### src/rtl/qpu_exu_timed_event_queue.sv
// Timestamped event queue for the QPU execution unit.
// Entries wait in a circular buffer until the timeline reaches their
// timestamp, then issue to NCH channels gated by measurement feedback.
// Stale entries are dropped and flagged. An entry pushed into an empty
// queue at exactly the current time bypasses storage.
module qpu_exu_timed_event_queue #(
  parameter int TW  = 16,
  parameter int DP  = 8,
  parameter int NCH = 4,
  parameter int DW  = 8,
  parameter int CW  = $clog2(DP + 1)
) (
  input  logic              clk,
  input  logic              rst_n,
  input  logic              i_push_vld,
  output logic              o_push_rdy,
  input  logic [TW-1:0]     i_push_time,
  input  logic [NCH-1:0]    i_push_mask,
  input  logic [NCH*DW-1:0] i_push_data,
  input  logic [NCH*2-1:0]  i_push_cond,
  input  logic              i_run,
  input  logic [TW-1:0]     i_now,
  output logic              o_timer_ena,
  input  logic [NCH-1:0]    i_meas_zero,
  input  logic [NCH-1:0]    i_meas_one,
  input  logic [NCH-1:0]    i_meas_equ,
  output logic [NCH-1:0]    o_ev_vld,
  output logic [NCH*DW-1:0] o_ev_data,
  input  logic              i_flush,
  input  logic              i_clr_err,
  output logic [CW-1:0]     o_count,
  output logic              o_empty,
  output logic              o_full,
  output logic              o_late_err
);

  localparam int AW = (DP > 1) ? $clog2(DP) : 1;
  localparam logic [CW-1:0] FULL_CNT = CW'(DP);
  localparam logic [CW-1:0] ONE_CNT  = CW'(1);

  logic [TW-1:0]     mem_time [DP];
  logic [NCH-1:0]    mem_mask [DP];
  logic [NCH*DW-1:0] mem_data [DP];
  logic [NCH*2-1:0]  mem_cond [DP];

  logic [AW-1:0] rptr, wptr;
  logic [CW-1:0] count;
  logic          late_err;

  logic          push, due, late, pop, bypass, store, issue_go;
  logic [TW-1:0] head_time;
  logic [NCH-1:0]    sel_mask, iss_vld;
  logic [NCH*DW-1:0] sel_data, iss_data;
  logic [NCH*2-1:0]  sel_cond;

  // Feedback condition: 00 always, 01 meas one, 10 meas zero, 11 meas equal
  function automatic logic cond_pass(input logic [1:0] c, input logic one,
                                     input logic zero, input logic equ);
    case (c)
      2'b00:   return 1'b1;
      2'b01:   return one;
      2'b10:   return zero;
      default: return equ;
    endcase
  endfunction

  assign o_empty    = (count == '0);
  assign o_full     = (count == FULL_CNT);
  assign o_push_rdy = ~o_full;
  assign o_count    = count;
  assign o_late_err = late_err;

  assign head_time = mem_time[rptr];
  assign push      = i_push_vld & o_push_rdy;
  assign due       = i_run & ~o_empty & (head_time == i_now);
  assign late      = i_run & ~o_empty & (head_time < i_now);
  assign pop       = due | late;
  assign bypass    = o_empty & push & i_run & (i_push_time == i_now);
  assign store     = push & ~bypass & ~i_flush;
  assign issue_go  = (due | bypass) & ~i_flush;

  // Hold the timeline when the queue is (or is about to become) empty
  assign o_timer_ena = i_run & ~(o_empty & ~i_push_vld)
                     & ~(pop & (count == ONE_CNT) & ~push);

  // Select the issuing bundle and apply per-channel feedback gating
  always_comb begin
    sel_mask = '0;
    sel_data = '0;
    sel_cond = '0;
    iss_vld  = '0;
    iss_data = '0;
    if (issue_go) begin
      sel_mask = due ? mem_mask[rptr] : i_push_mask;
      sel_data = due ? mem_data[rptr] : i_push_data;
      sel_cond = due ? mem_cond[rptr] : i_push_cond;
    end
    for (int c = 0; c < NCH; c++) begin
      if (sel_mask[c] && cond_pass(sel_cond[c*2 +: 2], i_meas_one[c],
                                   i_meas_zero[c], i_meas_equ[c])) begin
        iss_vld[c]             = 1'b1;
        iss_data[c*DW +: DW]   = sel_data[c*DW +: DW];
      end
    end
  end

  // Entry storage; contents need no reset since occupancy guards reads
  always_ff @(posedge clk) begin
    if (store) begin
      mem_time[wptr] <= i_push_time;
      mem_mask[wptr] <= i_push_mask;
      mem_data[wptr] <= i_push_data;
      mem_cond[wptr] <= i_push_cond;
    end
  end

  // Pointers and occupancy; flush overrides push and pop
  always_ff @(posedge clk or negedge rst_n) begin
    if (!rst_n) begin
      rptr  <= '0;
      wptr  <= '0;
      count <= '0;
    end else if (i_flush) begin
      rptr  <= '0;
      wptr  <= '0;
      count <= '0;
    end else begin
      if (store) wptr <= wptr + AW'(1);
      if (pop)   rptr <= rptr + AW'(1);
      count <= count + CW'(store) - CW'(pop);
    end
  end

  // Registered issue outputs, one-cycle strobe
  always_ff @(posedge clk or negedge rst_n) begin
    if (!rst_n) begin
      o_ev_vld  <= '0;
      o_ev_data <= '0;
    end else begin
      o_ev_vld  <= iss_vld;
      o_ev_data <= iss_data;
    end
  end

  // Sticky late flag; a new late event beats a same-cycle clear
  always_ff @(posedge clk or negedge rst_n) begin
    if (!rst_n) begin
      late_err <= 1'b0;
    end else if (late && !i_flush) begin
      late_err <= 1'b1;
    end else if (i_clr_err) begin
      late_err <= 1'b0;
    end
  end

endmodule
### config.mk
export PLATFORM = ihp-sg13g2
export DESIGN_NAME = qpu_exu_timed_event_queue
export DESIGN_NICKNAME = d
export VERILOG_FILES = /design/src/rtl/qpu_exu_timed_event_queue.sv
export SDC_FILE = /design/constraint.sdc
export NUM_CORES = 1
export LEC_CHECK = 0
export BUFFER_PORTS_ARGS = -buffer_cell sg13g2_buf_2
export CAP_MARGIN = 10
export CORE_MARGIN = 30
export CORE_UTILIZATION = 34
export CTS_BUF_LIST = sg13g2_buf_4
export CTS_CLUSTER_DIAMETER = 60
export DETAILED_ROUTE_END_ITERATION = 16
export HOLD_SLACK_MARGIN = 0.12
export PLACE_DENSITY = 0.58
export REMOVE_ABC_BUFFERS = 1
export SETUP_SLACK_MARGIN = 0.15
export SLEW_MARGIN = 5
export SYNTH_ARGS = -nofsm -noshare
export SYNTH_HDL_FRONTEND = slang
export SYNTH_SLANG_ARGS = --single-unit
export TNS_END_PERCENT = 50
### constraint.sdc
create_clock -name clk -period 2.7 [get_ports clk]
set_input_delay 0.54 -clock clk [delete_from_list [all_inputs] [get_ports clk]]
set_output_delay 0.54 -clock clk [all_outputs]
set_load 0.01 [all_outputs]
# ---- Word level (Yosys, flattened, before mapping)
# Memories as Yosys holds them, arrays and structs flattened.
# Index checks and enable logic that the tools add are counted.
dict set report word_totals {
  mem_count 4
  inputBits 94
  mem_bits_rw 480
  out_inout_bits 45
  ff_bits 47
}
# memory depth width read_ports rd_ports_with_merged_regs wr line
set memory_table {}
lappend memory_table {mem_data 8 32 1 0 1 43} ;# logic [NCH*DW-1:0] mem_data [DP];
lappend memory_table {mem_time 8 16 1 0 1 41} ;# logic [TW-1:0] mem_time [DP];
lappend memory_table {mem_cond 8 8 1 0 1 44} ;# logic [NCH*2-1:0] mem_cond [DP];
lappend memory_table {mem_mask 8 4 1 0 1 42} ;# logic [NCH-1:0] mem_mask [DP];
dict set report op_classes {
  addsub 4
  reduce_logical 14
  n_eq_ne 12
  bitwise_logic 25
  order_cmp 1
  muxes 27
}
# operator n
set ops {}
lappend ops {{32-bit 2-to-1 mux} 2}
lappend ops {{8-bit 2-to-1 mux} 6}
lappend ops {{16-bit == test} 2}
lappend ops {{16-bit < comparator} 1}
lappend ops {{1-bit AND} 15}
lappend ops {{3-bit 2-to-1 mux} 4}
lappend ops {{4-bit 2-to-1 mux} 3}
lappend ops {{1-bit case mux with 3 select lines} 4}
lappend ops {{2-bit by 1-bit == test with 1-bit output (second input constant)} 4}
lappend ops {{2-bit == test (second input constant)} 4}
lappend ops {{2-bit zero test} 4}
lappend ops {{1-bit 2-to-1 mux} 8}
lappend ops {{1-bit NOT} 8}
lappend ops {{3-bit by 1-bit adder with 3-bit output (second input constant)} 2}
lappend ops {{2-bit nonzero test} 3}
lappend ops {{1-bit logical AND} 5}
lappend ops {{4-bit by 1-bit adder with 4-bit output} 1}
lappend ops {{4-bit by 1-bit == test with 1-bit output (second input constant)} 1}
lappend ops {{4-bit == test (second input constant)} 1}
lappend ops {{4-bit zero test} 1}
lappend ops {{4-bit by 1-bit subtractor with 4-bit output} 1}
lappend ops {{1-bit OR} 2}
lappend ops {{1-bit zero test} 1}

# ---- Depth between registers and ports, before layout
# Gate-level depths: netlist of the first run.
dict set report logic_depth {
  depth_word 13
  ltp_mapped 17
  depth_no_buf 10
}

# ---- Least setup slack after synthesis of the first run
# OpenSTA, ideal clock, no wires.
dict set report synth_timing {
  path_kind {flip-flop to output port}
  start {register rptr[1]}
  end {output o_timer_ena}
  path_slack_ns 0.454
  n_path_buf 5
  stages_incl_launch_ff 15
  arrival_ns 1.706
  path_cell_list {dfrbpq_1 buf_16 mux4_1 mux2_1 xnor2_1 or4_1 buf_1 nor4_2 buf_8 and2_1 buf_8 buf_16 nor2_2 nand3_1 a21oi_1}
}
dict set report synth_via {
  elab_chain_cells 8
  elab_cells_between_ends 10
  cone_classes {order compare (1); eq/ne (1); bitwise (7); memory (1)}
}
# item line
set synth_rtl {}
lappend synth_rtl {{start, declared} 46} ;# logic [AW-1:0] rptr, wptr;
lappend synth_rtl {{start signal, assigned} 129} ;# if (pop) rptr <= rptr + AW'(1);
lappend synth_rtl {{memory read 8 x 16 bit *} -}
lappend synth_rtl {{16-bit < comparator / 16-bit == test (equally long branches)} {76, 75}}
lappend synth_rtl {{1-bit AND (on tied branches)} {76, 75}}
lappend synth_rtl {{1-bit OR *} 77} ;# assign pop = due | late;
lappend synth_rtl {{1-bit AND * (2 in a row)} 84} ;# & ~(pop & (count == ONE_CNT) & ~push);
lappend synth_rtl {{1-bit NOT *} 84}
lappend synth_rtl {{1-bit AND *} 84}
lappend synth_rtl {{end, declared} 23} ;# output logic o_timer_ena,
# Mark *: on every way between the ends. The rest lies on a longest branch, timed or not.

# ---- Final worst setup path of the first run
dict set report layout_timing {
  start {register rptr[2]}
  end {output o_timer_ena}
}
# The elaborated chain is that of the path after synthesis.

==> flow_metrics.tcl, run 1 <==
set metrics [dict create \
    timing.slew.headroom_pct 81.9 \
    status "finished with violations" \
    die_w_um 429 \
    fin_ws_ns -0.220 \
    critPathCaptureType "primary output" \
    wl_per_cell_um 33.6 \
    synth_cell_types 39 \
    place_hpwl_um 67400 \
    drive_above_1_share_pct 17.5 \
    dieArea_mm2 0.184 \
    start_kind "flop" \
    worstMarginPinSlew_ns 0.454 \
    fmax_mhz 342 \
    start_util_pct 34.2 \
    cts_buffers 99 \
    n_fill_cell 7954 \
    whs_path_depth 3 \
    fin_skew_ns 0.0308 \
    synth_area_per_cell_um2 26.4 \
    grt_antenna_before_repair 1 \
    drv_cap 0 \
    ys_seq_area_share_pct 55.9 \
    synth_seq_cells 527 \
    ir_drop_mv 6.81 \
    grt_max_degree 17 \
    p_leak_nw 5360 \
    num_rows 97 \
    ys_warn_count 1 \
    area_growth_syn_to_layout_pct 18.3 \
    hp-class "input pin to flop" \
    rsz0062_at_grt "yes" \
    dr.pass1.iters 4 \
    p_per_area_mw_per_mm2 368 \
    fin_util_pct 40.4 \
    period_needed_ns 2.92 \
    nets 2694 \
    place_congestion 0.505 \
    num_vias 15100 \
    hold_viol 0 \
    clk_pin_slew_worst_paths_ns 0.05 \
    postLayoutCellArea_mm2 0.0546 \
    cp_data_arrival_time_ns 2.38 \
    clock-sinks 527 \
    port_buffers 138 \
    via_per_inst 5.66 \
    clockRootBuffer "buf_4" \
    htreeDepth 4 \
    antenna_left 0 \
    grt_pass1_wl_um 133000 \
    critical_path_peak_fanout 7 \
    grt-ovfl-total 0 \
    ios 139 \
    netlist_area_mm2 0.0462 \
    reg2reg_depth 18 \
    insertedDiodeCount 0 \
    violations "max-fanout violations, negative setup slack" \
    timing.hold.ws_ns 0.213 \
    insertion_delay_ns 0.54 \
    fin_crit_sh_pct 108 \
    cts_buffer_depth 3 \
    grt_pass1_vias 17000 \
    critPathKind "flop to primary output" \
    required_ns 2.16 \
    drt_iter0_drc 454 \
    placed_area_mm2 0.0519 \
    drc 0 \
    core_mm2 0.135 \
    tapCellCount 0 \
    die_y_um 429 \
    synth_cells 1746 \
    grt_usage_pct 6.33 \
    drv_fanout 1 \
    setup_violations 1 \
    cts_tree "built" \
    drv_slew 0 \
    wl_um 89300 \
]
## placed cells by master, fill, tap and decap left out, types with 7 or more instances in the layout
| master | netlist | final |
|---|---|---|
| mux2_1 | 535 | 534 |
| dfrbpq_1 | 527 | 525 |
| tiehi | 1 | 480 |
| buf_2 | 17 | 165 |
| buf_1 | 87 | 165 |
| buf_4 | 12 | 146 |
| mux4_1 | 113 | 113 |
| a21oi_1 | 76 | 73 |
| buf_8 | 64 | 73 |
| nor2_1 | 69 | 69 |
| inv_1 | 28 | 44 |
| nor2b_1 | 37 | 37 |
| xnor2_1 | 25 | 25 |
| nand2_1 | 24 | 23 |
| inv_4 | 1 | 19 |
| nor2_2 | 19 | 19 |
| nand3_1 | 16 | 16 |
| o21ai_1 | 15 | 15 |
| inv_2 | 0 | 15 |
| nand2b_1 | 14 | 14 |
| dlygate4sd3_1 | 0 | 13 |
| nand4_1 | 12 | 12 |
| buf_16 | 6 | 11 |
| xor2_1 | 7 | 7 |
## per-layer routing
| layer | wire (µm) | share of wire, % | track usage [%] | vias up |
|---|---|---|---|---|
| Metal5 | 41 | 0.046 | 0 | - |
| Metal4 | 619 | 0.69 | 0 | 4 |
| Metal3 | 40800 | 46 | 10.6 | 75 |
| Metal2 | 47800 | 54 | 15.1 | 6891 |
| Metal1 | - | - | - | 8089 |
## where the power goes
group | switching [mW] | internal, mW
registers | 0.372 | 11.9
clock network | 2.03 | 1.65
logic | 1.50 | 2.63
total | 3.90 | 16.2
## synth_stat cells (all sizes together)
cell type | instances | area share (%)
a22oi | 4 | 0.094
tiehi | 1 | 0.016
inv | 29 | 0.35
a221oi | 2 | 0.063
mux4 | 113 | 9.3
buf | 186 | 5.9
or3 | 2 | 0.055
nand2b | 14 | 0.28
nand4 | 12 | 0.28
nand3 | 16 | 0.31
nand3b | 3 | 0.083
o21ai | 15 | 0.29
or2 | 3 | 0.059
and4 | 1 | 0.031
xnor2 | 25 | 0.79
nor2 | 88 | 1.5
mux2 | 537 | 21
a21oi | 76 | 1.5
nor4 | 6 | 0.19
nor3 | 2 | 0.055
a21o | 7 | 0.20
xor2 | 7 | 0.22
or4 | 2 | 0.063
nor2b | 38 | 0.75
nand2 | 25 | 0.40
dfrbpq | 527 | 56
and2 | 5 | 0.098
## path summary, 6_finish.rpt
kind                                  endpoint  slack (ns)       startpoint
worst max-delay path               o_timer_ena       -0.22          rptr[2]
max in group asynchronous        o_ev_data[19]        1.80            rst_n
worst max register to register   o_ev_data[11]        0.24          rptr[2]
min in group asynchronous        o_ev_data[12]        0.29            rst_n
worst min-delay path             o_ev_data[26]        0.21  i_push_data[26]
worst min register to register  mem_cond[7][6]        0.29   mem_cond[7][6]
## flip-flops by register name, summed over array words and instances (netlist names)
signal and cells:
mem_cond 64, mem_data 256, mem_mask 32, mem_time 128, o_count 4, o_ev_data 32
o_ev_vld 4, o_late_err 1, rptr 3, wptr 3
## per-stage QoR
| step | power (mW) | TNS (ns) | std cells | setup WS [ns] |
|---|---|---|---|---|
| floorplan | 16.4 | -749.04 | 2039 | -3.10 |
| global placement | 16.4 | -2.69 | 2463 | -0.0887 |
| detailed placement | 16.4 | -1.49 | 2463 | -0.0656 |
| CTS | 20.1 | -0.293 | 2647 | -0.293 |
| global route | 20.8 | -0.484 | 2662 | -0.484 |
| finish | 20.1 | -0.220 | 2662 | -0.220 |
## cell type report
cell class                 count  area [µm²]  area share, %
clock buffer                 113        1640           3.00
clock inverter                50         410          0.751
inverter                      29         163          0.299
multi-input combinational   1003       17500           32.0
sequential                   527       25800           47.3
tie                          480        3480           6.38
timing repair buffer         460        5610           10.3
## worst max-delay path, cell delays in order (launching register included)
cell and delay (ns):
dfrbpq_2 0.24, buf_2 0.10, buf_8 0.08, buf_4 0.11, mux4_1 0.15, mux2_1 0.15
xnor2_1 0.10, or4_1 0.23, nor4_2 0.10, buf_2 0.12, and2_1 0.10, buf_2 0.09
nor2_2 0.04, nand3_1 0.06, a21oi_1 0.08, buf_2 0.10
## logic make-up (layout without fill, tap and decap cells)
family                    Yosys count  in the layout  synth area share (%)
muxes                             650            650                  30.4
DFF                               527            527                  55.9
and+or+nand+nor                   217            217                  4.19
buffers and inverters             215            652                  6.29
AOI/OAI and AO/OA                 104            104                  2.14
xor gates and xnor gates           32             32                  1.01
other                               1            480                0.0157
## timing repair
action	in CTS	in global routing
pin swaps	13	7
resized for setup	29	12
endpoints found under the hold margin	1	14
setup buffers	20	3
endpoints found under the setup margin	34	48
hold buffers	1	12
(Power assumes the default switching activity.)
==> run 2, diff against run 1 <==
--- a/config.mk
+++ b/config.mk
@@ -16,6 +16,7 @@
 export PLACE_DENSITY = 0.58
 export REMOVE_ABC_BUFFERS = 1
 export SETUP_SLACK_MARGIN = 0.15
+export SKIP_LAST_GASP = 1
 export SLEW_MARGIN = 5
 export SYNTH_ARGS = -nofsm -noshare
 export SYNTH_HDL_FRONTEND = slang
==> run 2 against run 1 <==
  * The run still ends with max-fanout violations, negative setup slack unresolved
  * Clock-buffer cell count stayed put
  * Power about the same
  * Critical endpoint unchanged
  * Non-clock buffer count unchanged
  * Final cell count is the same
  * Critical path type unchanged
  * Register-to-register slack barely moved
  * Combinational power hardly changed
  * Global-route usage unchanged
  * Cell area is essentially flat
  * Sequential share of layout area about the same
  * Via count about the same
  * Largest power group unchanged
  * Clock skew grew 0.0018 ns
  * Flip-flop and latch count unchanged
==> flow_metrics.tcl, run 2 (synthesis gave the netlist of run 1 again) <==
set metrics [dict create \
    wl_metal2_um 47600 \
    required_ns 2.16 \
    routed-wl-metal3_um 40800 \
    grt_pass1_wl_um 133000 \
    startpoint "rptr[2]" \
    critPathSlowestCell "mux4_1" \
    nets 2694 \
    place_hpwl_um 67400 \
    period_needed_ns 2.93 \
    metal4_length_um 771 \
    antenna_left 0 \
    ios 139 \
    hold_viol 0 \
    wl_per_cell_um 33.5 \
    clockRootBuffer "buf_4" \
    drive_above_1_share_pct 17.5 \
    fin_crit_sh_pct 108 \
    num_vias 15100 \
    max_stage_delay_ns 0.26 \
    fin_ws_ns -0.226 \
    postLayoutCellArea_mm2 0.0546 \
    setup_violations 1 \
    path_cells "buf_8 -> buf_8 -> mux2_1 -> mux4_1 -> xnor2_1 -> nand4_1 -> buf_1 -> nor2_2 -> nand4_1 -> nand4_1 -> nand3_1 -> a21oi_1 -> buf_2" \
    mostFrequentLayoutCell "mux2_1" \
    dp.cells 2463 \
    fmax_mhz 342 \
    grt-ovfl-total 0 \
    port_buffers 138 \
    status "finished with violations" \
    clock-sinks 527 \
    die_w_um 429 \
    die_y_um 429 \
    rsz0062_at_grt "yes" \
    tapCellCount 0 \
    place_congestion 0.505 \
    grt_max_degree 17 \
    fin_skew_ns 0.0326 \
    largest_reg_flops 256 \
    dieArea_mm2 0.184 \
    drc 0 \
    drt_iter0_drc 483 \
    htreeDepth 4 \
    drv_slew 0 \
    grt_usage_pct 6.33 \
    critical_path_peak_fanout 4 \
    p_per_area_mw_per_mm2 368 \
    reg.largest.list "mem_data: 256 flops, mem_time: 128 flops, mem_cond: 64 flops" \
    cts_buffers 99 \
    power_mw 20.1 \
    cts_buffer_depth 3 \
    r2r-start "rptr[2]" \
    core_mm2 0.135 \
    clk_pin_slew_worst_paths_ns 0.05 \
    cts_tree "built" \
    worstMarginPinSlew_ns 0.531 \
    drv_cap 0 \
    num_rows 97 \
    area_growth_syn_to_layout_pct 18.2 \
    ir_drop_mv 6.81 \
    grt_antenna_before_repair 1 \
    timing.hold.ws_ns 0.218 \
    grt_pass1_vias 17000 \
    via_per_inst 5.66 \
    instances_no_fill 2662 \
    cp_num_buf_inv 4 \
    drv_fanout 1 \
    hp-start "i_push_data[26]" \
    timing.slew.headroom_pct 78.8 \
    violations "max-fanout violations, negative setup slack" \
    cpLargestDelayFamily "simple AND/OR/NAND/NOR gates" \
    critPathKind "flop to primary output" \
    start_util_pct 34.2 \
    p_leak_nw 5360 \
    cp_data_arrival_time_ns 2.39 \
    wl_um 89300 \
    critPathCaptureType "primary output" \
    final_cell_mix "mux2_1 (534), dfrbpq_1 (525), tiehi (480)" \
    dr.max_layer_used "Metal5" \
    hp-class "input pin to flop" \
    placed_area_mm2 0.0519 \
    regMostFlops "mem_data" \
    insertedDiodeCount 0 \
    dr.pass1.iters 4 \
    path_common_cell "nand4_1" \
    start_kind "flop" \
    insertion_delay_ns 0.54 \
]
[run 2: what timing repair did]
item / in CTS / in global routing
resized for setup: 28 / 11
hold buffers: 1 / 12
setup buffers: 20 / 3
gates cloned: 0 / 0
setup endpoints to repair: 34 / 48
hold endpoints to repair: 1 / 14
pin swaps: 13 / 7
[run 2: metrics by stage]
stage | util, % | setup TNS, ns | worst slack, ns
2_1_floorplan | - | -749.04 | -3.10
3_3_place_gp | 38.4 | -2.69 | -0.0887
3_5_place_dp | 38.4 | -1.49 | -0.0656
4_1_cts | 40.2 | -0.293 | -0.293
5_1_grt | 40.4 | -0.484 | -0.484
6_report | 40.4 | -0.226 | -0.226
[run 2: worst paths after layout]
check                      cells after the start              to  slack (ns)
max in group asynchronous                      3   o_ev_data[19]        1.80
max                                           13     o_timer_ena       -0.23
min in group asynchronous                      1   o_ev_data[12]        0.29
min                                            3   o_ev_data[26]        0.22
min reg2reg                                    2  mem_cond[7][6]        0.29
max reg2reg                                   18   o_ev_data[11]        0.24
[run 2: worst reg2reg max path, delay by kind of cell (launching register included)]
family          cells  stage delay, ns
compound gates      1            0.15
xor+xnor            1            0.10
buf+inv             8            0.76
flops               1            0.24
mux                 4            0.59
simple gates        4            0.50
[run 2: metal layers]
layer / global-route usage, % / up-vias
Metal4: 0 / 5
Metal1: - / 8082
Metal3: 10.6 / 81
Metal2: 15.1 / 6889
Metal5: 0 / -
[run 2: where the power goes]
group          internal (mW)  total [mW]  switching [mW]
Clock                   1.65        3.68            2.02
Sequential              11.9        12.3           0.371
Combinational           2.62        4.11            1.49
[run 2: cell type report]
| type | count | area [µm²] |
|---|---|---|
| Timing Repair Buffer | 460 | 5580 |
| Multi-Input combinational cell | 1003 | 17500 |
| Fill cell | 7953 | 80400 |
| Tie cell | 480 | 3480 |
| Inverter | 29 | 163 |
| Sequential cell | 527 | 25800 |
| Clock inverter | 50 | 410 |
| Clock buffer | 113 | 1640 |
==> run 3, diff against run 2 <==
--- a/config.mk
+++ b/config.mk
@@ -13,7 +13,7 @@
 export CTS_CLUSTER_DIAMETER = 60
 export DETAILED_ROUTE_END_ITERATION = 16
 export HOLD_SLACK_MARGIN = 0.12
-export PLACE_DENSITY = 0.58
+export PLACE_DENSITY = 0.6
 export REMOVE_ABC_BUFFERS = 1
 export SETUP_SLACK_MARGIN = 0.15
 export SKIP_LAST_GASP = 1
==> constraint.sdc (replaced) <==
create_clock -name clk -period 2.6 [get_ports clk]
set_input_delay 0.52 -clock clk [delete_from_list [all_inputs] [get_ports clk]]
set_output_delay 0.52 -clock clk [all_outputs]
set_load 0.01 [all_outputs]
==> run 3 against run 2 <==
  * The run still ends with max-fanout violations, negative setup slack unresolved
  * Global-route usage increased by 0.18 points
  * Sequential share of layout area about the same
  * Cell area up 0.11%
  * Register-to-register slack got worse by 0.85 ns
  * Critical endpoint is now o_count[1]
  * Largest power group unchanged
  * Highest routed layer is now Metal4
==> flow_metrics.tcl, run 3 (synthesis gave the netlist of run 1 again) <==
set metrics [dict create \
    status "finished with violations" \
    violations "max-fanout violations, negative setup slack" \
    final_cell_mix "mux2_1 (535), dfrbpq_1 (524), tiehi (480)" \
    timing.slew.headroom_pct 82.3 \
    setup_violations 8 \
    start_util_pct 34.2 \
    htreeDepth 4 \
    cts_buffers 98 \
    wl_per_cell_um 34.5 \
    worstMarginPinSlew_ns 0.443 \
    fin_crit_sh_pct 123 \
    grt-ovfl-total 0 \
    ff2ff_setup_slack_ns -0.61 \
    mostFrequentLayoutCell "mux2_1" \
    dieArea_mm2 0.184 \
    max_stage_delay_ns 0.26 \
    critPathSlowestCell "mux4_1" \
    largest_reg_flops 256 \
    drive_above_1_share_pct 17.2 \
    hold_viol 0 \
    cp_data_arrival_time_ns 3.63 \
    drv_cap 0 \
    clock-sinks 527 \
    drc 0 \
    clockRootBuffer "buf_4" \
    num_rows 97 \
    insertedDiodeCount 0 \
    reg.largest.list "mem_data: 256 flops, mem_time: 128 flops, mem_cond: 64 flops" \
    register_area_mm2 0.0258 \
    path_common_cell "buf_1" \
    insertion_delay_ns 0.54 \
    cpLargestDelayFamily "buffers and inverters" \
    grt_antenna_before_repair 1 \
    drv_fanout 1 \
    p_leak_nw 5360 \
    grt_pass1_vias 17000 \
    core_mm2 0.135 \
    dp.cells 2449 \
    dr.pass1.iters 4 \
    globalRoutemetal2Util_pct 15.7 \
    multi_input_area_mm2 0.0175 \
    r2r_end "o_count[1]" \
    rsz0062_at_grt "yes" \
    cts_buffer_depth 3 \
    via_per_inst 5.74 \
    fmax_mhz 312 \
    grt_pass1_wl_um 136000 \
    use_metal4_pct 0.0546 \
    regMostFlops "mem_data" \
    area_growth_syn_to_layout_pct 18.3 \
    ir_drop_mv 10.8 \
    instances_no_fill 2679 \
    fin_setup_tns_ns -4.26 \
    r2r-start "rptr[2]" \
    hp-class "input pin to flop" \
    clk_pin_slew_worst_paths_ns 0.05 \
    reg2reg_depth 29 \
    start_kind "flop" \
    place_congestion 0.509 \
    fin_ws_ns -0.608 \
    critical_path_peak_fanout 5 \
    die_w_um 429 \
    drt_iter0_drc 589 \
    grt_max_degree 17 \
    critPathCaptureType "flop" \
    ios 139 \
    startpoint "rptr[2]" \
    critPathKind "flop to flop" \
    antenna_left 0 \
    grt_usage_pct 6.50 \
    path_depth 29 \
    drv_slew 0 \
    power_mw 20.9 \
    port_buffers 138 \
    endpoint "o_count[1]" \
    busiest_layer "Metal2" \
    p_per_area_mw_per_mm2 383 \
    n_fill_cell 7924 \
    num_vias 15400 \
    nets 2721 \
    grt.metal3_usage_pct 10.7 \
    hp-start "i_push_data[10]" \
    tapCellCount 0 \
    cts_tree "built" \
    place_hpwl_um 69400 \
    cp_num_buf_inv 19 \
    wl_um 92300 \
    die_y_um 429 \
    period_needed_ns 3.21 \
    fin_skew_ns 0.0220 \
    required_ns 3.02 \
]
## run 3: changes by cell type in the layout (fill, tap and decap cells not counted), sizes merged
cell | before | now
buf | 560 | 574
inv | 79 | 68
dlygate4sd3 | 13 | 27
## run 3: power breakdown
| group | switching, mW | internal [mW] | total, mW |
|---|---|---|---|
| combinational | 1.57 | 2.76 | 4.34 |
| sequential | 0.395 | 12.3 | 12.7 |
| clock | 2.12 | 1.71 | 3.84 |
| total | 4.09 | 16.8 | 20.9 |
## run 3: worst register-to-register path, delay by kind of cell, from the launching register on
family	cells	stage delay [ns]
muxes	4	0.74
DFF	1	0.21
xor gates and xnor gates	1	0.10
AOI/OAI and AO/OA	1	0.12
and+or+nand+nor	4	0.47
buffers and inverters	19	1.46
## run 3: timing repair
item	CTS	global route
setup endpoints to repair	42	41
setup buffers	34	17
cloned	0	0
hold buffers	8	19
hold endpoints to repair	8	27
pin swaps	13	12
gates resized for setup	23	13
## run 3: per-stage QoR
| step | util [%] | hold slack [ns] | setup slack, ns | area (µm²) |
|---|---|---|---|---|
| 2_1_floorplan | - | 0.262 | -3.20 | 46900 |
| 3_3_place_gp | 38.2 | 0.274 | -0.172 | 51500 |
| 3_5_place_dp | 38.2 | 0.278 | -0.166 | 51500 |
| 4_1_cts | 40.1 | 0.124 | -0.445 | 54100 |
| 5_1_grt | 40.5 | 0.121 | -0.806 | 54600 |
| 6_report | 40.5 | 0.201 | -0.608 | 54600 |
## run 3: area by class of cell
cell class	instances	area share, %
sequential	527	47.3
multi-input combinational	1003	32.0
inverter	29	0.299
tie	480	6.38
clock buffer	113	3.00
timing repair buffer	488	10.4
clock inverter	39	0.658
## run 3: per-layer routing
| layer | vias up | routed length, µm |
|---|---|---|
| Metal5 | - | 0 |
| Metal4 | 0 | 897 |
| Metal3 | 146 | 41700 |
| Metal2 | 7098 | 49700 |
| Metal1 | 8131 | - |
## run 3: worst min path at each step
stage / endpoint / slack (ns) / depth (start not counted)
after floorplan: mem_cond[1][6] / 0.26 / 2
after global placement: mem_cond[7][6] / 0.27 / 2
after detailed placement: mem_cond[5][6] / 0.28 / 2
after CTS: o_ev_data[25] / 0.12 / 3
after global routing: o_ev_data[10] / 0.12 / 3
final: o_ev_data[10] / 0.20 / 3
